The PDK used here is IHP SG13G2 with a modified .lib file: the timing, capacitance and power values were changed, while the .lef, .gds and wire RC files are unchanged. All results below are for the modified .lib, and differ from what the original PDK gives.

$ cat config.mk
export PLATFORM = ihp-sg13g2
export DESIGN_NAME = pixel_pattern_gen
export DESIGN_NICKNAME = d
export VERILOG_FILES = /design/src/rtl/pixel_pattern_gen.sv
export SDC_FILE = /design/constraint.sdc
export NUM_CORES = 1
export LEC_CHECK = 0
export ABC_AREA = 1
export BUFFER_PORTS_ARGS = -buffer_cell sg13g2_buf_2
export CORE_MARGIN = 22
export CORE_UTILIZATION = 58
export CTS_CLUSTER_SIZE = 4
export DETAILED_ROUTE_END_ITERATION = 7
export LIB_FILES = /design/modified/sg13g2_stdcell_typ_1p20V_25C.lib
export PLACE_DENSITY = 0.82
export SYNTH_ARGS = -nofsm -noshare
export SYNTH_HDL_FRONTEND = slang
export SYNTH_SLANG_ARGS = --single-unit
$ cat constraint.sdc
create_clock -name clock -period 3.05 [get_ports clock]
set_clock_uncertainty 0.1 [all_clocks]
set_input_delay 0.4575 -clock clock [delete_from_list [all_inputs] [get_ports clock]]
set_output_delay 0.4575 -clock clock [all_outputs]
set_load 0.02 [all_outputs]
$ cat src/rtl/pixel_pattern_gen.sv
// Raster pattern source (solid, 8 colour bars, grey ramp, tiled ROM image; ROM path under PIXEL_PATTERN_GEN_ROM_EN).
// Fetch stage + 2-entry FIFO: pixel (0,0) valid two edges after reset release; issue stalls, holding counters, while the FIFO is full.
module pixel_pattern_gen #(
  parameter int H_ACTIVE   = 1920,
  parameter int V_ACTIVE   = 1080,
  parameter int DATA_WIDTH = 24,
  parameter int IMG_W_BITS = 8,
  parameter int IMG_H_BITS = 8
) (
  input  logic                             clock,
  input  logic                             reset,
  input  logic [1:0]                       mode,
  input  logic [DATA_WIDTH-1:0]            solidColour,
  input  logic                             pixelReady,
  output logic                             pixelValid,
  output logic [DATA_WIDTH-1:0]            dataOutput,
  output logic                             startOfFrame,
  output logic                             endOfLine,
  output logic [IMG_W_BITS+IMG_H_BITS-1:0] romAddress,
  input  logic [DATA_WIDTH-1:0]            romData
);

  localparam int CW  = DATA_WIDTH / 3;
  localparam int BW  = H_ACTIVE / 8;
  localparam int HB  = $clog2(H_ACTIVE);
  localparam int VB  = (V_ACTIVE > 1) ? $clog2(V_ACTIVE) : 1;
  localparam int XW0 = (HB > IMG_W_BITS) ? HB : IMG_W_BITS;
  localparam int XW  = (XW0 > CW) ? XW0 : CW;
  localparam int YW  = (VB > IMG_H_BITS) ? VB : IMG_H_BITS;

  typedef struct packed {
    logic                  sof;
    logic                  eol;
    logic [DATA_WIDTH-1:0] dat;
  } pix_t;

  logic [XW-1:0]         x_q, x_d;
  logic [YW-1:0]         y_q, y_d;
  logic [XW-1:0]         bar_cnt_q, bar_cnt_d;
  logic [2:0]            bar_idx_q, bar_idx_d;
  logic [1:0]            mode_q;
  logic [DATA_WIDTH-1:0] solid_q;
  logic                  pend_vld_q;
  logic                  pend_rom_q;
  pix_t                  pend_q;
  pix_t                  fifo_q [2];
  logic                  rd_ptr_q, wr_ptr_q;
  logic [1:0]            cnt_q, cnt_d;

  logic                  first_px, last_x, last_y;
  logic                  pop, push, issue;
  logic [1:0]            occ;
  logic [1:0]            mode_eff;
  logic [DATA_WIDTH-1:0] solid_eff;
  logic [2:0]            rgb;
  logic [DATA_WIDTH-1:0] pix_dat_d;
  logic                  pix_rom_d;
  logic [DATA_WIDTH-1:0] push_dat;

  assign pixelValid   = (cnt_q != 2'd0);
  assign dataOutput   = fifo_q[rd_ptr_q].dat;
  assign startOfFrame = fifo_q[rd_ptr_q].sof;
  assign endOfLine    = fifo_q[rd_ptr_q].eol;

`ifdef PIXEL_PATTERN_GEN_ROM_EN
  assign romAddress = {y_q[IMG_H_BITS-1:0], x_q[IMG_W_BITS-1:0]};
  assign push_dat   = pend_rom_q ? romData : pend_q.dat;
`else
  logic unused_rom;
  assign romAddress = '0;
  assign push_dat   = pend_q.dat;
  assign unused_rom = ^{romData, pend_rom_q};
`endif

  always_comb begin
    first_px  = (x_q == '0) && (y_q == '0);
    last_x    = (x_q == XW'(H_ACTIVE - 1));
    last_y    = (y_q == YW'(V_ACTIVE - 1));
    pop       = pixelValid && pixelReady;
    push      = pend_vld_q;
    occ       = cnt_q + {1'b0, pend_vld_q};
    issue     = (occ < 2'd2) || ((occ == 2'd2) && pop);
    cnt_d     = cnt_q + {1'b0, push} - {1'b0, pop};
    // Pixel (0,0) uses the live inputs, since that is the cycle they get latched.
    mode_eff  = first_px ? mode : mode_q;
    solid_eff = first_px ? solidColour : solid_q;

    case (bar_idx_q)
      3'd0:    rgb = 3'b111;
      3'd1:    rgb = 3'b110;
      3'd2:    rgb = 3'b011;
      3'd3:    rgb = 3'b010;
      3'd4:    rgb = 3'b101;
      3'd5:    rgb = 3'b100;
      3'd6:    rgb = 3'b001;
      default: rgb = 3'b000;
    endcase

    pix_rom_d = 1'b0;
    case (mode_eff)
      2'd1:    pix_dat_d = {{CW{rgb[2]}}, {CW{rgb[1]}}, {CW{rgb[0]}}};
      2'd2:    pix_dat_d = {3{x_q[CW-1:0]}};
`ifdef PIXEL_PATTERN_GEN_ROM_EN
      2'd3: begin
        pix_dat_d = '0;
        pix_rom_d = 1'b1;
      end
`endif
      default: pix_dat_d = solid_eff;
    endcase

    x_d       = x_q + XW'(1);
    y_d       = y_q;
    bar_cnt_d = bar_cnt_q + XW'(1);
    bar_idx_d = bar_idx_q;
    if (last_x) begin
      x_d       = '0;
      y_d       = last_y ? '0 : y_q + YW'(1);
      bar_cnt_d = '0;
      bar_idx_d = 3'd0;
    end else if (bar_cnt_q == XW'(BW - 1)) begin
      // Last bar saturates so it absorbs the H_ACTIVE % 8 remainder.
      bar_cnt_d = '0;
      bar_idx_d = (bar_idx_q == 3'd7) ? 3'd7 : bar_idx_q + 3'd1;
    end
  end

  always_ff @(posedge clock) begin
    if (reset) begin
      x_q        <= '0;
      y_q        <= '0;
      bar_cnt_q  <= '0;
      bar_idx_q  <= 3'd0;
      mode_q     <= 2'd0;
      solid_q    <= '0;
      pend_vld_q <= 1'b0;
      pend_rom_q <= 1'b0;
      pend_q     <= '0;
      fifo_q[0]  <= '0;
      fifo_q[1]  <= '0;
      rd_ptr_q   <= 1'b0;
      wr_ptr_q   <= 1'b0;
      cnt_q      <= 2'd0;
    end else begin
      cnt_q      <= cnt_d;
      pend_vld_q <= issue;
      if (issue) begin
        x_q        <= x_d;
        y_q        <= y_d;
        bar_cnt_q  <= bar_cnt_d;
        bar_idx_q  <= bar_idx_d;
        pend_q     <= {first_px, last_x, pix_dat_d};
        pend_rom_q <= pix_rom_d;
        if (first_px) begin
          mode_q  <= mode;
          solid_q <= solidColour;
        end
      end
      if (push) begin
        fifo_q[wr_ptr_q] <= {pend_q.sof, pend_q.eol, push_dat};
        wr_ptr_q         <= ~wr_ptr_q;
      end
      if (pop) begin
        rd_ptr_q <= ~rd_ptr_q;
      end
    end
  end

endmodule
$ cat ihp-sg13g2_excerpts/config.mk
# Excerpt of ihp-sg13g2/config.mk
# A value set with ?= is a default, which the design's own settings replace.
export DONT_USE_CELLS += \
sg13g2_lgcp_1 \
sg13g2_sighold \
sg13g2_slgcp_1 \
sg13g2_dfrbp_2
export IO_PLACER_V ?= Metal2
export IO_PLACER_H ?= Metal3
export CORE_MARGIN ?= 17.5
export PLACE_DENSITY ?= 0.65
export MIN_ROUTING_LAYER    ?= Metal2
export MAX_ROUTING_LAYER    ?= Metal5
$ cat ihp-sg13g2_excerpts/tech.lef
# Excerpt of ihp-sg13g2/lef/sg13g2_tech.lef
LAYER Metal2
  TYPE ROUTING ;
  DIRECTION VERTICAL ;
  PITCH 0.48 ;
  WIDTH 0.20 ;
END Metal2
LAYER Metal3
  TYPE ROUTING ;
  DIRECTION HORIZONTAL ;
  PITCH 0.42 ;
  WIDTH 0.20 ;
END Metal3
LAYER Metal4
  TYPE ROUTING ;
  DIRECTION VERTICAL ;
  PITCH 0.48 ;
  WIDTH 0.20 ;
END Metal4
LAYER Metal5
  TYPE ROUTING ;
  DIRECTION HORIZONTAL ;
  PITCH 0.42 ;
  WIDTH 0.20 ;
END Metal5
# Excerpt of ihp-sg13g2/lef/sg13g2_stdcell.lef
SITE CoreSite
  CLASS CORE ;
  SIZE 0.48 BY 3.78 ;
END CoreSite
$ cat ihp-sg13g2_excerpts/setRC.tcl
# Excerpt of ihp-sg13g2/setRC.tcl
# kohm/um and pF/um, for estimates until the routed wires are extracted.
set_layer_rc -layer Metal2 -resistance 2.53519E-03 -capacitance 1.69121E-04
set_layer_rc -layer Metal3 -resistance 1.54329E-03 -capacitance 1.82832E-04
set_layer_rc -layer Metal4 -resistance 6.31424E-04 -capacitance 1.66454E-04
set_layer_rc -layer Metal5 -resistance 6.84051E-04 -capacitance 8.57431E-05
set_wire_rc -signal -resistance 2.07259E-03 -capacitance 1.73072E-04
set_wire_rc -clock -resistance 2.48603E-03 -capacitance 1.44812E-04
$ cat ihp-sg13g2_excerpts/modified/cells.lib
/* modified .lib: these are not the original PDK's values */
/* An excerpt, not the whole library; the values are the modified ones that the flow read. It holds,
   for a selection of cell families, the type with the most instances after synthesis (run 1). Some
   cells of the worst setup path after layout (run 1) are included. Delay tables are given for some
   arcs of that path, cut to the rows and columns near its slews and loads. Further tables are
   examples, with their first few index points only. Everything else is left out. */
/* /design/modified/sg13g2_stdcell_typ_1p20V_25C.lib (modified) */
library (sg13g2_stdcell_typ_1p20V_25C) {
  delay_model : table_lookup;
  capacitive_load_unit (1,pf);
  leakage_power_unit : "1pW";
  time_unit : "1ns";
  voltage_unit : "1V";
  input_threshold_pct_fall : 50;
  input_threshold_pct_rise : 50;
  nom_voltage : 1.2;
  output_threshold_pct_fall : 50;
  output_threshold_pct_rise : 50;
  slew_lower_threshold_pct_fall : 20;
  slew_lower_threshold_pct_rise : 20;
  slew_upper_threshold_pct_fall : 80;
  slew_upper_threshold_pct_rise : 80;
  power_lut_template (POWER_7x7ds1) {
    variable_1 : input_transition_time;
    variable_2 : total_output_net_capacitance;
  }
  lu_table_template (TIMING_DELAY_7x7ds1) {
    variable_1 : input_net_transition;
    variable_2 : total_output_net_capacitance;
  }
  power_lut_template (passive_POWER_7x1ds1) {
    variable_1 : input_transition_time;
  }
  cell (sg13g2_a21oi_1) {
    area : 9.072;
    cell_leakage_power : 202.624;
    pin (Y) {
      direction : "output";
      function : "!((A1*A2)+B1)";
      max_capacitance : 0.3;
      timing () {
        related_pin : "A1";
        timing_sense : negative_unate;
        timing_type : combinational;
        cell_rise (TIMING_DELAY_7x7ds1) {
          index_1 ("0.0966, 0.174, 0.3294");
          index_2 ("0.001, 0.0234");
          values ( \
            "0.0748272, 0.217497", \
            "0.0893387, 0.245606", \
            "0.107368, 0.295176" \
          );
        }
      }
      internal_power () {
        related_pin : "B1";
        rise_power (POWER_7x7ds1) {
          index_1 ("0.0186, 0.0966, 0.174");
          index_2 ("0.001, 0.0234");
          values ( \
            "0.00297645, 0.00357032", \
            "0.00289756, 0.00324001", \
            "0.00310195, 0.00313841" \
          );
        }
      }
    }
    pin (A1) {
      direction : "input";
      capacitance : 0.00283308;
      rise_capacitance : 0.00280676;
      fall_capacitance : 0.0028594;
    }
    pin (A2) {
      direction : "input";
      capacitance : 0.00286652;
      rise_capacitance : 0.00291007;
      fall_capacitance : 0.00282297;
    }
    pin (B1) {
      direction : "input";
      capacitance : 0.00270559;
      rise_capacitance : 0.00277187;
      fall_capacitance : 0.00263932;
    }
  }
  cell (sg13g2_and2_1) {
    area : 9.072;
    cell_leakage_power : 172.013;
    pin (X) {
      direction : "output";
      function : "(A*B)";
      max_capacitance : 0.3;
      timing () {
        related_pin : "A";
        timing_sense : positive_unate;
        timing_type : combinational;
        cell_rise (TIMING_DELAY_7x7ds1) {
          index_1 ("0.0186, 0.0966, 0.174");
          index_2 ("0.001, 0.0234");
          values ( \
            "0.0808829, 0.1648", \
            "0.120154, 0.205259", \
            "0.145925, 0.232038" \
          );
        }
      }
    }
    pin (A) {
      direction : "input";
      capacitance : 0.00343246;
      rise_capacitance : 0.0034349;
      fall_capacitance : 0.00343;
    }
    pin (B) {
      direction : "input";
      capacitance : 0.00342376;
      rise_capacitance : 0.00349583;
      fall_capacitance : 0.0033517;
    }
  }
  cell (sg13g2_buf_1) {
    area : 7.2576;
    cell_leakage_power : 180.92;
    pin (X) {
      direction : "output";
      function : "A";
      max_capacitance : 0.3;
      timing () {
        related_pin : "A";
        timing_sense : positive_unate;
        timing_type : combinational;
        cell_rise (TIMING_DELAY_7x7ds1) {
          index_1 ("0.0966, 0.174, 0.3294");
          index_2 ("0.001, 0.0234, 0.039, 0.0648");
          values ( \
            "0.101229, 0.182058, 0.235307, 0.322922", \
            "0.126621, 0.20835, 0.261498, 0.34926", \
            "0.162148, 0.247299, 0.300347, 0.387712" \
          );
        }
      }
    }
    pin (A) {
      direction : "input";
      capacitance : 0.00271607;
      rise_capacitance : 0.00275128;
      fall_capacitance : 0.00268086;
    }
  }
  cell (sg13g2_dfrbpq_1) {
    area : 48.9888;
    cell_leakage_power : 694.302;
    pin (Q) {
      direction : "output";
      function : "IQ";
      max_capacitance : 0.3;
      timing () {
        related_pin : "CLK";
        timing_sense : non_unate;
        timing_type : rising_edge;
        cell_fall (TIMING_DELAY_7x7ds1) {
          index_1 ("0.0186, 0.0966, 0.174");
          index_2 ("0.0234, 0.039");
          values ( \
            "0.324133, 0.377783", \
            "0.382622, 0.436485", \
            "0.421766, 0.475569" \
          );
        }
      }
    }
    pin (CLK) {
      direction : "input";
      capacitance : 0.0034898;
      rise_capacitance : 0.00374138;
      fall_capacitance : 0.00319628;
      internal_power () {
        rise_power (passive_POWER_7x1ds1) {
          index_1 ("0.0186, 0.0966");
          values ( \
            "0.0124829, 0.0120464" \
          );
        }
      }
    }
    pin (D) {
      direction : "input";
      capacitance : 0.00178872;
      rise_capacitance : 0.00177601;
      fall_capacitance : 0.00180145;
    }
    pin (RESET_B) {
      direction : "input";
      capacitance : 0.00640919;
      rise_capacitance : 0.0064217;
      fall_capacitance : 0.00639876;
    }
    ff (IQ,IQN) {
      clear : "RESET_B'";
      clocked_on : "CLK";
      next_state : "D";
    }
  }
  cell (sg13g2_inv_1) {
    area : 5.4432;
    cell_leakage_power : 69.3035;
    pin (Y) {
      direction : "output";
      function : "!(A)";
      max_capacitance : 0.3;
      timing () {
        related_pin : "A";
        timing_sense : negative_unate;
        timing_type : combinational;
        cell_rise (TIMING_DELAY_7x7ds1) {
          index_1 ("0.0186, 0.0966");
          index_2 ("0.001, 0.0234, 0.039");
          values ( \
            "0.0183026, 0.0755582, 0.114042", \
            "0.0354517, 0.113367, 0.153384" \
          );
        }
      }
    }
    pin (A) {
      direction : "input";
      capacitance : 0.00338359;
      rise_capacitance : 0.00344466;
      fall_capacitance : 0.00332254;
    }
  }
  cell (sg13g2_mux2_1) {
    area : 18.144;
    cell_leakage_power : 376.899;
    pin (X) {
      direction : "output";
      function : "(!S*A0)+(S*A1)";
      max_capacitance : 0.3;
      timing () {
        related_pin : "A0";
        timing_sense : positive_unate;
        timing_type : combinational;
        cell_rise (TIMING_DELAY_7x7ds1) {
          index_1 ("0.0186, 0.0966");
          index_2 ("0.001, 0.0234");
          values ( \
            "0.118199, 0.223855", \
            "0.171331, 0.277485" \
          );
        }
      }
    }
    pin (A0) {
      direction : "input";
      capacitance : 0.00330885;
      rise_capacitance : 0.00335938;
      fall_capacitance : 0.00325832;
    }
    pin (A1) {
      direction : "input";
      capacitance : 0.00343269;
      rise_capacitance : 0.00348301;
      fall_capacitance : 0.00338236;
    }
    pin (S) {
      direction : "input";
      capacitance : 0.00600987;
      rise_capacitance : 0.00606494;
      fall_capacitance : 0.0059548;
    }
  }
  cell (sg13g2_nand2_1) {
    area : 7.2576;
    pin (Y) {
      direction : "output";
      function : "!(A*B)";
      max_capacitance : 0.3;
      timing () {
        related_pin : "A";
        timing_sense : negative_unate;
        timing_type : combinational;
        cell_fall (TIMING_DELAY_7x7ds1) {
          index_1 ("0.0966, 0.174");
          index_2 ("0.001, 0.0234");
          values ( \
            "0.0846899, 0.264958", \
            "0.105236, 0.321917" \
          );
        }
      }
    }
    pin (A) {
      direction : "input";
      capacitance : 0.00395372;
      rise_capacitance : 0.00401087;
      fall_capacitance : 0.00389658;
    }
    pin (B) {
      direction : "input";
      capacitance : 0.00408002;
      rise_capacitance : 0.00424156;
      fall_capacitance : 0.00391847;
    }
  }
  cell (sg13g2_nand2b_2) {
    area : 14.5152;
    cell_leakage_power : 178.82;
    pin (Y) {
      direction : "output";
      function : "!(!A_N*B)";
      max_capacitance : 0.6;
    }
    pin (A_N) {
      direction : "input";
      capacitance : 0.00301356;
      rise_capacitance : 0.00305796;
      fall_capacitance : 0.00296917;
    }
    pin (B) {
      direction : "input";
      capacitance : 0.00769345;
      rise_capacitance : 0.00782048;
      fall_capacitance : 0.00756643;
    }
  }
  cell (sg13g2_nor2_1) {
    area : 7.2576;
    cell_leakage_power : 139.311;
    pin (Y) {
      direction : "output";
      function : "!(A+B)";
      max_capacitance : 0.3;
      internal_power () {
        related_pin : "B";
        rise_power (POWER_7x7ds1) {
          index_1 ("0.0186, 0.0966");
          index_2 ("0.001, 0.0234, 0.039");
          values ( \
            "0.00302731, 0.00359354, 0.00359694", \
            "0.00291426, 0.00325026, 0.0032984" \
          );
        }
      }
    }
    pin (A) {
      direction : "input";
      capacitance : 0.00364882;
      rise_capacitance : 0.00361462;
      fall_capacitance : 0.00368302;
    }
    pin (B) {
      direction : "input";
      capacitance : 0.00350287;
      rise_capacitance : 0.00359132;
      fall_capacitance : 0.00341441;
    }
  }
  cell (sg13g2_nor2b_1) {
    area : 9.072;
    pin (Y) {
      direction : "output";
      function : "!(A+!B_N)";
      max_capacitance : 0.3;
      timing () {
        related_pin : "B_N";
        timing_sense : positive_unate;
        timing_type : combinational;
        cell_rise (TIMING_DELAY_7x7ds1) {
          index_1 ("0.174, 0.3294, 0.6408");
          index_2 ("0.0234, 0.039, 0.0648");
          values ( \
            "0.385502, 0.519658, 0.741111", \
            "0.432388, 0.566857, 0.788358", \
            "0.499643, 0.633566, 0.855405" \
          );
        }
      }
    }
    pin (A) {
      direction : "input";
      capacitance : 0.00350818;
      rise_capacitance : 0.00359686;
      fall_capacitance : 0.0034195;
    }
    pin (B_N) {
      direction : "input";
      capacitance : 0.00271912;
      rise_capacitance : 0.00275536;
      fall_capacitance : 0.00268289;
    }
  }
  cell (sg13g2_o21ai_1) {
    area : 9.072;
    cell_leakage_power : 113.976;
    pin (Y) {
      direction : "output";
      function : "!((A1+A2)*B1)";
      max_capacitance : 0.3;
      timing () {
        related_pin : "A1";
        timing_sense : negative_unate;
        timing_type : combinational;
        cell_rise (TIMING_DELAY_7x7ds1) {
          index_1 ("0.0186, 0.0966, 0.174");
          index_2 ("0.001, 0.0234");
          values ( \
            "0.10561, 0.353331", \
            "0.15065, 0.404531", \
            "0.179937, 0.448349" \
          );
        }
      }
    }
    pin (A1) {
      direction : "input";
      capacitance : 0.003911;
      rise_capacitance : 0.00401845;
      fall_capacitance : 0.00380355;
    }
    pin (A2) {
      direction : "input";
      capacitance : 0.0038751;
      rise_capacitance : 0.00409195;
      fall_capacitance : 0.00365825;
    }
    pin (B1) {
      direction : "input";
      capacitance : 0.00372317;
      rise_capacitance : 0.00382756;
      fall_capacitance : 0.00361878;
    }
  }
  cell (sg13g2_tiehi) {
    area : 7.2576;
    cell_leakage_power : 74.3246;
    pin (L_HI) {
      direction : "output";
      function : "1";
    }
  }
  cell (sg13g2_xnor2_1) {
    area : 14.5152;
    cell_leakage_power : 227.877;
    pin (Y) {
      direction : "output";
      function : "!(A^B)";
      max_capacitance : 0.3;
      timing () {
        related_pin : "A";
        timing_sense : non_unate;
        timing_type : combinational;
        cell_rise (TIMING_DELAY_7x7ds1) {
          index_1 ("0.0186, 0.0966, 0.174");
          index_2 ("0.001, 0.0234, 0.039");
          values ( \
            "0.0772425, 0.264709, 0.392413", \
            "0.116352, 0.310388, 0.438608", \
            "0.140647, 0.349841, 0.479169" \
          );
        }
      }
    }
    pin (A) {
      direction : "input";
      capacitance : 0.00730833;
      rise_capacitance : 0.00735147;
      fall_capacitance : 0.00726518;
    }
    pin (B) {
      direction : "input";
      capacitance : 0.0066148;
      rise_capacitance : 0.00664249;
      fall_capacitance : 0.00658711;
    }
  }
}
# results with the modified .lib
=== Word-level counts from Yosys, hierarchy flattened ===
Memories as Yosys holds them, arrays and structs flattened. A register that Yosys moved wholly into a read port is not among the register bits.
Cells that the tools add are included.

* Memory bits (writable): 52
* Logic and storage cells: 69
* Flip-flop bits (word level): 93
* Output and inout port bits: 43
* Memories: 1
* Bits of input ports: 53

{| class="wikitable"
|+ Memory list
! memory !! depth !! bits a word !! read ports !! clocked after Yosys merged registers in !! write ports !! line !! RTL
|-
| fifo_q || 2 || 26 || 1 || 1 || 2 || 46 || <nowiki>pix_t fifo_q [2];</nowiki>
|}

* Equal/unequal tests: 13
* Add/subtract/negate cells: 6
* Bitwise operators: 2
* Magnitude comparators: 1
* Multiplexer cells: 21
* Reduce and logical (&&, ||, !) cells: 12

{| class="wikitable"
|+ Operator list
! cell !! number
|-
| 24-bit one-hot mux with 2 select lines || 1
|-
| 11-bit two-way mux || 4
|-
| 11-bit by 1-bit adder with 11-bit output, second input constant || 3
|-
| 26-bit two-way mux || 1
|-
| 26-bit OR reduction || 1
|-
| 24-bit two-way mux || 1
|-
| 11-bit equality test, second input constant || 2
|-
| 11-bit zero test || 2
|-
| 3-bit one-hot mux with 7 select lines || 1
|-
| 3-bit equality test, second input constant || 4
|-
| 11-bit by 8-bit equality test with 1-bit output, second input constant || 1
|-
| 1-bit two-way mux || 9
|-
| 3-bit two-way mux || 3
|-
| 3-bit by 2-bit equality test with 1-bit output, second input constant || 2
|-
| 2-bit equality test, second input constant || 2
|-
| 2-bit AND reduction || 2
|-
| 2-bit nonzero test || 2
|-
| 3-bit by 1-bit adder with 3-bit output, second input constant || 1
|-
| 3-bit by 1-bit equality test with 1-bit output, second input constant || 1
|-
| 1-bit logical AND || 3
|-
| 3-bit zero test || 1
|-
| 2-bit by 1-bit adder with 2-bit output || 1
|-
| 2-bit by 1-bit equality test with 1-bit output, second input constant || 1
|-
| 2-bit less-than comparator, second input constant || 1
|-
| other kinds (4) || 5
|}

=== Longest topological paths before layout ===
Gate-level depths: netlist (run 1).

* Depth in word-level cells: 5
* Gate-level depth with buffers: 14
* Mapped depth without buffers: 13

=== Worst setup path after synthesis (run 1) ===
OpenSTA, ideal clock, no wires.

* Kind: reg2reg
* From: reg x_q[4]
* To: reg pend_q (netlist bit push_dat[15])
* Arrival time: 1.856 ns
* Setup slack: 0.899 ns
* Required time: 2.756 ns
* Cell stages (with the launch flop): 13
* Library setup time: 0.194 ns
* Period minus slack after synthesis: 2.151 ns
* Buffers on the path: 3
* Cells stage by stage: dfrbpq_1 nor2_1 nand2_1 nor2_2 nor2b_1 buf_4 a21oi_2 a21oi_2 buf_8 nor2_2 buf_8 a21oi_2 a21oi_1

* Longest elaborated chain between the ends: 5

{| class="wikitable"
|+ RTL lines
! element !! line !! RTL
|-
| start, declared || 37 || <nowiki>logic [XW-1:0] x_q, x_d;</nowiki>
|-
| start signal, assigned || 130 || <nowiki>x_q <= '0;</nowiki>
|-
| start signal, assigned || 148 || <nowiki>x_q <= x_d;</nowiki>
|-
| 11-bit zero test (*) || 76 || <nowiki>first_px = (x_q == '0) && (y_q == '0);</nowiki>
|-
| 1-bit logical AND (*) || 76 ||
|-
| 2-bit two-way mux || n/a ||
|-
| 2-bit equality test or 2-bit by 1-bit equality test with 1-bit output (tied branches) || 100 || <nowiki>case (mode_eff)</nowiki>
|-
| 24-bit one-hot mux with 2 select lines (*) || 100 ||
|-
| end signal, assigned || 152 || <nowiki>pend_q <= {first_px, last_x, pix_dat_d};</nowiki>
|-
| end, declared || 45 || <nowiki>pix_t pend_q;</nowiki>
|}

Every way passes the cells marked *; elsewhere a longest branch is shown, timed or not.
A chain may end at the register's enable or synchronous reset.

=== Worst setup path after layout (run 1) ===
* From: reg y_q[10]
* To: reg pend_q (netlist bit push_dat[6])

* Longest elaborated chain between the ends: 5

{| class="wikitable"
|+ RTL lines
! element !! line !! RTL
|-
| start, declared || 38 || <nowiki>logic [YW-1:0] y_q, y_d;</nowiki>
|-
| start signal, assigned || 149 || <nowiki>y_q <= y_d;</nowiki>
|-
| 11-bit zero test (*) || 76 ||
|-
| 1-bit logical AND (*) || 76 ||
|-
| 2-bit two-way mux || n/a ||
|-
| 2-bit equality test or 2-bit by 1-bit equality test with 1-bit output (tied branches) || 100 ||
|-
| 24-bit one-hot mux with 2 select lines (*) || 100 ||
|}

Marks and branches as above.

=== Cells and area after synthesis (run 1), for the excerpt's cell types ===
{| class="wikitable"
|+ Instances and area
! cell type !! number !! area (µm²)
|-
| inv_1 || 149 || 811.0
|-
| dfrbpq_1 || 146 || 7152.4
|-
| nor2_1 || 131 || 950.7
|-
| a21oi_1 || 117 || 1061.4
|-
| buf_1 || 49 || 355.6
|-
| nor2b_1 || 32 || 290.3
|-
| mux2_1 || 26 || 471.7
|-
| nand2b_2 || 20 || 290.3
|-
| nand2_1 || 15 || 108.9
|-
| and2_1 || 5 || 45.4
|-
| xnor2_1 || 3 || 43.5
|-
| o21ai_1 || 1 || 9.1
|-
| tiehi || 1 || 7.3
|-
| other types (19) || 193 || 2037.3
|-
| all cells || 888 || 13635.0
|}

=== Slew, load and delay along the final worst setup path (run 1) ===
Loads are pin plus wire capacitance. Wire resistance can move a delay away from a plain table lookup.

* Kind: reg2reg
* Clock arrival at the launching flip-flop: 0.4968 ns

{| class="wikitable"
|+ Arc by arc
! cell type !! pins !! edge in and out !! input wire delay (ns) !! slew at the input (ns) !! output load (pF) !! arc delay (ns) !! arrival at the output (ns)
|-
| dfrbpq_1 || CLK to Q || rise to fall || 0.0000 || 0.0316 || 0.0284 || 0.3508 || 0.8476
|-
| nor2_1 || B to Y || fall to rise || 0.0002 || 0.1436 || 0.0056 || 0.1461 || 0.9940
|-
| nand2_1 || A to Y || rise to fall || 0.0000 || 0.1228 || 0.0093 || 0.1632 || 1.1572
|-
| nor2_2 || A to Y || fall to rise || 0.0001 || 0.1262 || 0.0285 || 0.2401 || 1.3974
|-
| nor2b_1 || B_N to Y || rise to rise || 0.0003 || 0.2128 || 0.0350 || 0.4971 || 1.8948
|-
| a21oi_2 || A2 to Y || rise to fall || 0.0003 || 0.4448 || 0.0379 || 0.2662 || 2.1614
|-
| a21oi_2 || B1 to Y || fall to rise || 0.0003 || 0.1900 || 0.0215 || 0.1636 || 2.3252
|-
| buf_1 || A to X || rise to rise || 0.0002 || 0.1363 || 0.0325 || 0.2265 || 2.5520
|-
| a21oi_1 || A1 to Y || rise to fall || 0.0002 || 0.1689 || 0.0048 || 0.1100 || 2.6621
|-
| inv_1 || A to Y || fall to rise || 0.0000 || 0.0741 || 0.0225 || 0.0994 || 2.7615
|-
| nor2_1 || B to Y || rise to fall || 0.0002 || 0.0946 || 0.0097 || 0.1072 || 2.8690
|-
| a21oi_1 || A1 to Y || fall to rise || 0.0001 || 0.1337 || 0.0042 || 0.1029 || 2.9720
|}

* Arrival time: 2.9720 ns
* Required time: 3.2557 ns
* Setup slack: 0.2837 ns

# results with the modified .lib
==> metrics, run 1 <==
H-tree depth 5; ANT nets after route 0; initial drt markers 225; Core Box Area 23200 µm²; Buffers on Ports 55; GPL Wtd Cong 0.539; Initial Utilization 58.9%; CTS tree done; diode count 0; Filler cells 1033; synthesis warning total 1; failing checks max-fanout violations; Synth Instances 888; max-fanout violation count 1; Worst-path clk slew 0.03 ns; Max-cap violations 0; CTS resizes 0; nets@finish 1209; CTS max path bufs 3; final non-filler cell total 1168; cts bufs inserted 49; Final WS setup 0.284 ns; Worst Tran Pin Value 0.534 ns; Die ar. 38900 µm²; largest net degree at the start of global routing 17; Crit-path slowest cell nor2b_1; overall global routing resource usage 8.47%; GR Overflow Total 0; Syn Area/Cell 15.4 µm²; final hold slack 0.0854 ns; # setup viols final 0; Storage cell area 7150 µm²; FP Rows 40; CP peak stage delay 0.50 ns; Final min period 2.77 ns; Power Total 8.81 mW; Die Ht 197 µm; Remaining DRCs 0; commonest non-fill, non-tap cells in the layout inv_1 (163), dfrbpq_1 (146), tiehi (146); area of the multi-input gates 5130 µm²; setup bufs post-CTS 0; status finished, violations left; P_leak 690 nW; relative slew slack 78.7%; vias in the first global route 6316; antenna violations before repair 0; Crit Path Category reg2reg; delay-heaviest family, CP simple AND/OR/NAND/NOR gates; data required time of the worst path 3.26 ns; CP Buf/Inv Count 2; dpl ws 0.318 ns; routed len/inst 20.7 µm; VDD IR max 8.93 mV; clock share of power 33.9%; fmax 361 MHz; Layout Utilization 72.7%; Sw Ratio 23.8%; HPWL Detailed 18.2 mm; placed cell area 15200 µm²; I/O pin total 96; clock latency on the worst-skew pair 0.50 ns; Final Max Tran Viols 0; power density cells 523 nW/µm²; period utilization 90.7%; vias 6081; P_int 6.71 mW; clk sink count 146; RSZ-0062 raised after global routing no; Combinational Power Share 23.1%; via density per instance 5.21; count of final hold-check violations 0; CTS root buffer buf_8; fraction of layout cells with a size suffix above 1 14.0%; Yosys reg bits 146; Crit Path Max Fanout 8; Seq/Total Area, Yosys 52.5%; Worst setup EP type flop; Inst Count DP 1105; share of power burned in registers 42.9%; Worst Path Arrival 2.97 ns; first-pass GRT wire length 38.7 mm; Synth Flop Type dfrbpq_1; Die W 197 µm; Distinct cells, synth 32; hold buffers post-CTS 0; P&R area growth vs syn 23.4%; NetSw 2.10 mW; critical path launch point type flop; Initial DRT Pass Iterations 4; Synth Cell Area 13600 µm²; crit path cell chain nor2_1, nand2_1, nor2_2, nor2b_1, a21oi_2, a21oi_2, buf_1, a21oi_1, inv_1, nor2_1, a21oi_1; TNS Setup 0 ns; post-route design area 16800 µm²; most common cell after layout, fill and taps aside inv_1; Hold Crit Class in2reg; Total Wirelength 24.2 mm; Tapcells 0
-- logic make-up (layout without fill, tap and decap cells) --
kind of cell | count (synthesis) | in the layout | share of synthesized area (%)
other | 2 | 162 | 0.106
AND/OR/NAND/NOR | 322 | 322 | 20.9
AO/OA/AOI/OAI | 179 | 179 | 12.9
XOR/XNOR | 3 | 3 | 0.319
buffers and inverters | 210 | 330 | 9.86
multiplexers | 26 | 26 | 3.46
flip-flops | 146 | 146 | 52.5
-- final timing paths --
path                              startpoint           end  slack, ns  cells past startpoint
worst max-delay path                 y_q[10]   push_dat[6]       0.28                     11
worst min-delay path                   reset      cnt_q[0]       0.09                      2
worst max register to register       y_q[10]   push_dat[6]       0.28                     11
worst min register to register  fifo_q[1][4]  fifo_q[1][4]       0.34                      2
-- sequential cells by signal, indices dropped and copies added (netlist names), 2 cells and up, named ones only --
register,flops
bar_cnt_q,11
bar_idx_q,3
cnt_q,2
fifo_q,52
mode_q,2
pend_q,2
push_dat,24
solid_q,24
x_q,11
y_q,11
-- synthesized netlist by cell type (14+ instances only) --
cell type	number	share of area [%]
inv_1	149	5.9
dfrbpq_1	146	52
nor2_1	131	7.0
a21oi_1	117	7.8
nor3_1	65	4.3
a22oi_1	55	4.4
buf_1	49	2.6
nor2b_1	32	2.1
mux2_1	26	3.5
nand2b_2	20	2.1
nand2_1	15	0.80
nor2_2	15	1.2
nand3_1	14	0.93
-- worst reg2reg max path, delay by kind of cell, from the launching register on --
| kind | cells | stage delay (ns) |
|---|---|---|
| flops | 1 | 0.35 |
| compound gates | 4 | 0.64 |
| buf+inv | 2 | 0.33 |
| simple gates | 5 | 1.16 |
-- power groups by stage --
stage	sequential, mW	clock (mW)	combinational (mW)
floorplan	3.74	0	1.67
global placement	3.80	0	1.98
detailed placement	3.81	0	2.01
CTS	3.78	3.01	2.04
global route	3.81	3.11	2.25
finish	3.78	2.99	2.04
-- layout make-up --
class	count	area share (%)
tie	162	6.99
clock buffer	49	8.94
clock inverter	14	0.453
inverter	150	4.86
multi-input combinational	530	30.5
timing repair buffer	117	5.78
sequential	146	42.5
-- routing by layer --
metal / vias to the layer above / part of all wire (%) / track usage, % / routed length [µm]
Metal1: 3370 / - / - / -
Metal2: 2612 / 52 / 20.9 / 12600
Metal3: 99 / 45 / 13.7 / 11000
Metal4: 0 / 2.4 / 0.0690 / 588
Metal5: - / 0 / 0 / 0
Power figures use the tool's default switching activity.
==> run 2, diff against run 1 <==
--- a/config.mk
+++ b/config.mk
@@ -5,7 +5,7 @@
 export SDC_FILE = /design/constraint.sdc
 export NUM_CORES = 1
 export LEC_CHECK = 0
-export ABC_AREA = 1
+export ABC_AREA = 0
 export BUFFER_PORTS_ARGS = -buffer_cell sg13g2_buf_2
 export CORE_MARGIN = 22
 export CORE_UTILIZATION = 58
# results with the modified .lib
==> run 2 against run 1 <==
  * Die area decreased by 3.0%
  * Register-to-register slack improved by 0.02 ns
  * Count of clock-buffer cells in the layout unchanged
  * Critical path type unchanged
  * The flow still finishes with violations (max-fanout violations)
  * Clock power about the same
  * Critical path depth decreased by 3
  * Flip-flop and latch count unchanged
==> metrics, run 2 <==
status finished, violations left; failing checks max-fanout violations; period utilization 90.1% (-0.57 points); first-pass GRT wire length 40.0 mm (+3.5%); CTS resizes 0 (unchanged); diode count 0 (unchanged); Die Ht 194 µm (-1.5%); R2R Path Start y_q[0]; nets@finish 1113 (-7.9%); worst setup path endpoint push_dat[20]; critical path launch point type flop; commonest non-fill, non-tap cells in the layout dfrbpq_1 (146), tiehi (146), nand2_1 (122); RSZ-0062 raised after global routing no; CP Buf/Inv Count 2 (unchanged); Final Max Tran Viols 0 (unchanged); Crit-path slowest cell dfrbpq_1; Metal4 WL post-DR 705 µm (+20%); # setup viols final 0 (unchanged); register with the most flip-flops fifo_q; RR Endpoint push_dat[20]; via density per instance 5.69 (+9.3%); Worst setup EP type flop; vias in the first global route 6310 (-0.095%); Synth area leaders dfrbpq_1 (55%), nand2_1 (6.8%), a21oi_1 (4.7%); fraction of layout cells with a size suffix above 1 11.1% (-2.9 points); vias 6100 (+0.31%); Distinct cells, synth 31 (-3.1%); setup bufs post-CTS 0 (unchanged); WL Metal2 13.4 mm (+6.4%); Crit Path Max Fanout 8 (unchanged); I/O pin total 96 (unchanged); most frequent cell after synthesis dfrbpq_1; Synth Instances 790 (-11%); final non-filler cell total 1072 (-8.2%); Top Metal Used Metal4; GPL Wtd Cong 0.496 (-7.9%); synthesis warning total 1 (unchanged); HPWL Detailed 18.1 mm (-0.38%); clk sink count 146 (unchanged); TNS Setup 0 ns (unchanged); Worst-path clk slew 0.03 ns (about the same); Filler cells 930 (-10%); Core Box Area 22100 µm² (-4.6%); CTS tree done; ANT nets after route 0 (unchanged); routed len/inst 23.5 µm (+14%); Inst Count DP 1009 (-8.7%); P_leak 623 nW (-9.8%); Hold Crit Class in2reg; Yosys reg bits 146 (unchanged); largest net degree at the start of global routing 17 (unchanged); Initial Utilization 59.4% (+0.45 points); Tapcells 0 (unchanged); Initial DRT Pass Iterations 6 (+2); Synth Cell Area 13100 µm² (-3.9%); overall global routing resource usage 9.17% (+0.70 points); Syn Area/Cell 16.6 µm² (+8.0%); top post-synthesis cells by count dfrbpq_1 (146), nand2_1 (122), buf_1 (72); routed wl Metal3 11.1 mm (+1.0%); Max-cap violations 0 (unchanged); fmax 364 MHz (+0.63%); Die W 194 µm (-1.5%); relative slew slack 65.5% (-13 points); area leader, netlist dfrbpq_1; Final min period 2.75 ns (-0.0173 ns); CTS root buffer buf_8; cts bufs inserted 49 (unchanged); power density cells 415 nW/µm² (-21%); CTS max path bufs 3 (unchanged); Worst Path Arrival 2.93 ns (-0.04 ns); Die ar. 37800 µm² (-3.0%); Worst Tran Pin Value 0.866 ns (+0.332 ns); hold buffers post-CTS 0 (unchanged); Buffers on Ports 55 (unchanged); count of final hold-check violations 0 (unchanged); delay-heaviest family, CP simple AND/OR/NAND/NOR gates; Seq/Total Area, Yosys 54.6% (+2.1 points); max reg flops 52 (unchanged); Synth Flop Type dfrbpq_1; max-fanout violation count 1 (unchanged); FP Rows 39 (-2.5%); Total Wirelength 25.2 mm (+4.3%); clock latency on the worst-skew pair 0.51 ns (about the same); GR Overflow Total 0 (unchanged); P&R area growth vs syn 25.1%; flop-to-flop setup slack 0.30 ns (+0.02 ns); VDD IR max 11.3 mV (+27%); crit path cell chain nor4_1, nand4_1, nor4_2, buf_2, buf_1, nand3_1, and3_1, a21oi_1; initial drt markers 348 (+55%); Crit path depth 8 (-3); CP peak stage delay 0.37 ns (-0.13 ns); H-tree depth 5 (unchanged); Register-to-Register Path Depth 8 (-3); Remaining DRCs 0 (unchanged); crit path from y_q[0]; Synth top area share 54.6% (+2.1 points); hold-critical path depth 2 (unchanged); data required time of the worst path 3.23 ns (-0.03 ns); antenna violations before repair 0 (unchanged); Crit Path Category reg2reg
[run 2: changes by cell type in the layout (fill, tap and decap cells not counted), moves of 49 or more]
cell / change
inv_1: -110
nand2_1: +107
nor2_1: -85
o21ai_1: +58
nor3_1: -54
a21oi_1: -49
[run 2: how the worst min path moves through the flow]
stage | slack (ns) | to | from
detailed placement | 0.34 | fifo_q[0][9] | fifo_q[0][9]
global placement | 0.33 | fifo_q[0][7] | fifo_q[0][7]
finish | 0.07 | cnt_q[0] | reset
CTS | 0.06 | cnt_q[0] | reset
floorplan | 0.31 | bar_idx_q[2] | bar_idx_q[2]
global route | 0.02 | cnt_q[0] | reset
[run 2: through the flow]
step                      worst slack, ns  hold WS, ns  power [mW]  util, %  instance area [µm²]
final                               0.301       0.0679        6.81     74.3                16400
after CTS                           0.255       0.0577        6.81     74.2                16400
after global placement              0.411        0.329        3.80     67.1                14800
after global routing               0.0518       0.0213        6.98     74.3                16400
after detailed placement            0.288        0.337        3.82     67.1                14800
after floorplan                     0.501        0.310        3.64        -                14300
[run 2: layout make-up]
| cell class | instances | area (µm²) | share of cell area, % |
|---|---|---|---|
| flip-flops and latches | 146 | 7150 | 43.6 |
| clock inverters | 14 | 76.2 | 0.465 |
| clock buffers | 49 | 1500 | 9.17 |
| repair buffers | 136 | 1110 | 6.76 |
| multi-input cells | 526 | 5170 | 31.5 |
| inverters | 39 | 212 | 1.29 |
| tie cells | 162 | 1180 | 7.17 |
[run 2: routing by layer]
metal / vias to the layer above / track usage [%]
Metal1: 3179 / -
Metal2: 2767 / 23.6
Metal3: 154 / 14.2
Metal4: 0 / 0
Metal5: - / 0
[run 2: cells by family (layout without fill, tap and decap cells)]
logic type	Yosys count	after routing	synth area share [%]
buf+inv	116	238	5.95
other cells	2	162	0.111
xor+xnor	30	30	3.32
compound gates	157	157	11.3
simple gates	310	310	20.7
mux	29	29	4.02
flops	146	146	54.6
[run 2: power breakdown]
part	internal [mW]	switching [mW]	total [mW]
Combinational	0.229	0.341	0.570
Clock	2.21	0.794	3.00
Sequential	3.15	0.0884	3.24
[run 2: worst register-to-register path, delay by kind of cell (launching register included)]
kind	cells	stage delay [ns]
and+or+nand+nor	5	1.42
buffers and inverters	2	0.52
AOI/OAI and AO/OA	1	0.10
DFF	1	0.37
==> run 3, diff against run 2 <==
--- a/config.mk
+++ b/config.mk
@@ -12,7 +12,7 @@
 export CTS_CLUSTER_SIZE = 4
 export DETAILED_ROUTE_END_ITERATION = 7
 export LIB_FILES = /design/modified/sg13g2_stdcell_typ_1p20V_25C.lib
-export PLACE_DENSITY = 0.82
+export PLACE_DENSITY = 0.81
 export SYNTH_ARGS = -nofsm -noshare
 export SYNTH_HDL_FRONTEND = slang
 export SYNTH_SLANG_ARGS = --single-unit
==> constraint.sdc (replaced) <==
create_clock -name clock -period 3.05 [get_ports clock]
set_clock_uncertainty 0.1 [all_clocks]
set_input_delay 0.4575 -clock clock [delete_from_list [all_inputs] [get_ports clock]]
set_output_delay 0.4575 -clock clock [all_outputs]
set_load 0.1 [all_outputs]
# results with the modified .lib
==> run 3 against run 2 <==
  * The flow still finishes with violations (max-fanout violations)
  * Global-route usage hardly changed
  * Worst hold slack better by 0.027 ns
  * Flip-flop and latch count stayed put
  * Total power is 1.5% higher
  * Critical endpoint is now push_dat[7]
  * Routed wire length is 0.69% higher
  * First-iteration DRC count is 9.8% higher
  * Setup slack worse by 0.091 ns
  * Maximum frequency is 3.2% lower
==> metrics, run 3 (synthesis gave the netlist of run 2 again) <==
status finished, violations left; failing checks max-fanout violations; share of power burned in registers 46.8% (-0.8 points); # setup viols final 0 (unchanged); setup bufs post-CTS 0 (unchanged); area of the multi-input gates 5160 µm² (-0.21%); Register-to-Register Path Depth 9 (+1); Die W 194 µm (unchanged); clock latency on the worst-skew pair 0.49 ns (-0.02 ns); Final WS setup 0.210 ns (-0.0908 ns); CP Buf/Inv Count 3 (+1); GPL Wtd Cong 0.499 (+0.60%); post-route design area 16500 µm² (+0.55%); Final Max Tran Viols 0 (unchanged); Sw Ratio 19.1% (+1.1 points); first-pass GRT wire length 40.2 mm (+0.48%); Tapcells 0 (unchanged); Worst-path clk slew 0.04 ns (about the same); dpl ws 0.214 ns (-0.0737 ns); clock share of power 43.3% (-0.7 points); initial drt markers 382 (+9.8%); FP Rows 39 (unchanged); fraction of layout cells with a size suffix above 1 11.1% (about the same); NetSw 1.32 mW (+7.9%); CTS root buffer buf_8; period utilization 93.1% (+3.0 points); critical path launch point type flop; Initial Utilization 59.4% (unchanged); Total Wirelength 25.4 mm (+0.69%); commonest non-fill, non-tap cells in the layout dfrbpq_1 (146), tiehi (146), nand2_1 (122); power density cells 419 nW/µm² (+0.92%); Core Box Area 22100 µm² (unchanged); Worst Tran Pin Value 0.635 ns (-0.231 ns); delay-heaviest family, CP simple AND/OR/NAND/NOR gates; CTS max path bufs 3 (unchanged); crit path cell chain nor4_1, nand4_1, buf_1, nor4_2, buf_1, buf_1, nand3_1, and3_1, a21oi_1; via density per instance 5.66 (-0.53%); CTS resizes 0 (unchanged); Final min period 2.84 ns (+0.0908 ns); vias in the first global route 6291 (-0.30%); Die Ht 194 µm (unchanged); Combinational Power Share 9.9% (+1.5 points); max reg flops 52 (unchanged); clk sink count 146 (unchanged); P_leak 619 nW (-0.59%); Storage cell area 7150 µm² (unchanged); diode count 0 (unchanged); fmax 352 MHz (-3.2%); CTS tree done; largest net degree at the start of global routing 17 (unchanged); GR Overflow Total 0 (unchanged); Remaining DRCs 0 (unchanged); Buffers on Ports 55 (unchanged); Crit-path slowest cell dfrbpq_1; hold buffers post-CTS 0 (unchanged); antenna violations before repair 0 (unchanged); data required time of the worst path 3.23 ns (about the same); RSZ-0062 raised after global routing no; register with the most flip-flops fifo_q; overall global routing resource usage 9.17% (about the same); Crit Path Max Fanout 7 (-1); Worst setup EP type flop; Crit path depth 9 (+1); I/O pin total 96 (unchanged); Initial DRT Pass Iterations 4 (-2); VDD IR max 4.59 mV (-60%); HPWL Detailed 18.7 mm (+3.1%); relative slew slack 74.7% (+9.2 points); CP peak stage delay 0.35 ns (-0.02 ns); cts bufs inserted 49 (unchanged); Max-cap violations 0 (unchanged); P&R area growth vs syn 25.8%; ANT nets after route 0 (unchanged); Filler cells 917 (-1.4%); placed cell area 14900 µm² (+0.64%); Crit Path Category reg2reg; P_int 5.59 mW (about the same); TNS Setup 0 ns (unchanged); Crit path top cell by count buf_1; vias 6124 (+0.39%); nets@finish 1123 (+0.90%); routed len/inst 23.5 µm (-0.24%); H-tree depth 5 (unchanged); Die ar. 37800 µm² (unchanged); max-fanout violation count 1 (unchanged); count of final hold-check violations 0 (unchanged); Worst Path Arrival 3.02 ns (+0.09 ns); Hold Crit Class in2reg; hold-critical path depth 2 (unchanged)
## run 3: cell count changes in the layout (fill, tap and decap cells not counted), sizes merged
cell | previous run | this run
buf | 185 | 195
## run 3: final cells by class
| type | instances | share of cell area (%) |
|---|---|---|
| timing repair buffer | 146 | 7.34 |
| clock inverter | 14 | 0.462 |
| inverter | 39 | 1.29 |
| sequential | 146 | 43.4 |
| multi-input combinational | 526 | 31.3 |
| clock buffer | 49 | 9.12 |
| tie | 162 | 7.13 |
## run 3: through the flow
stage | power (mW) | hold slack (ns) | utilization (%) | cells
detailed placement | 3.93 | 0.331 | 67.5 | 1018
global placement | 3.92 | 0.326 | 67.5 | 1018
CTS | 6.91 | 0.0831 | 74.6 | 1081
floorplan | 3.74 | 0.310 | - | 950
finish | 6.91 | 0.0949 | 74.7 | 1082
global route | 7.08 | 0.0811 | 74.7 | 1082
## run 3: power by group through the flow
stage | Sequential, mW | Clock, mW | Combinational, mW
floorplan | 3.24 | 0 | 0.504
global placement | 3.26 | 0 | 0.656
detailed placement | 3.27 | 0 | 0.667
CTS | 3.24 | 3.00 | 0.675
global route | 3.25 | 3.09 | 0.739
finish | 3.24 | 2.99 | 0.685
## run 3: worst paths after layout
path	from	endpoint	slack [ns]
worst min register to register	fifo_q[0][10]	fifo_q[0][10]	0.35
worst max-delay path	y_q[10]	push_dat[7]	0.21
worst min-delay path	reset	pend_q[25]	0.09
worst max register to register	y_q[10]	push_dat[7]	0.21
## run 3: layer usage
| metal | track usage, % | vias up | share of wire (%) | routed length (µm) |
|---|---|---|---|---|
| Metal1 | - | 3204 | - | - |
| Metal2 | 23.2 | 2751 | 53 | 13500 |
| Metal3 | 14.4 | 169 | 44 | 11100 |
| Metal4 | 0.169 | 0 | 3.1 | 780 |
| Metal5 | 0 | - | 0 | 0 |
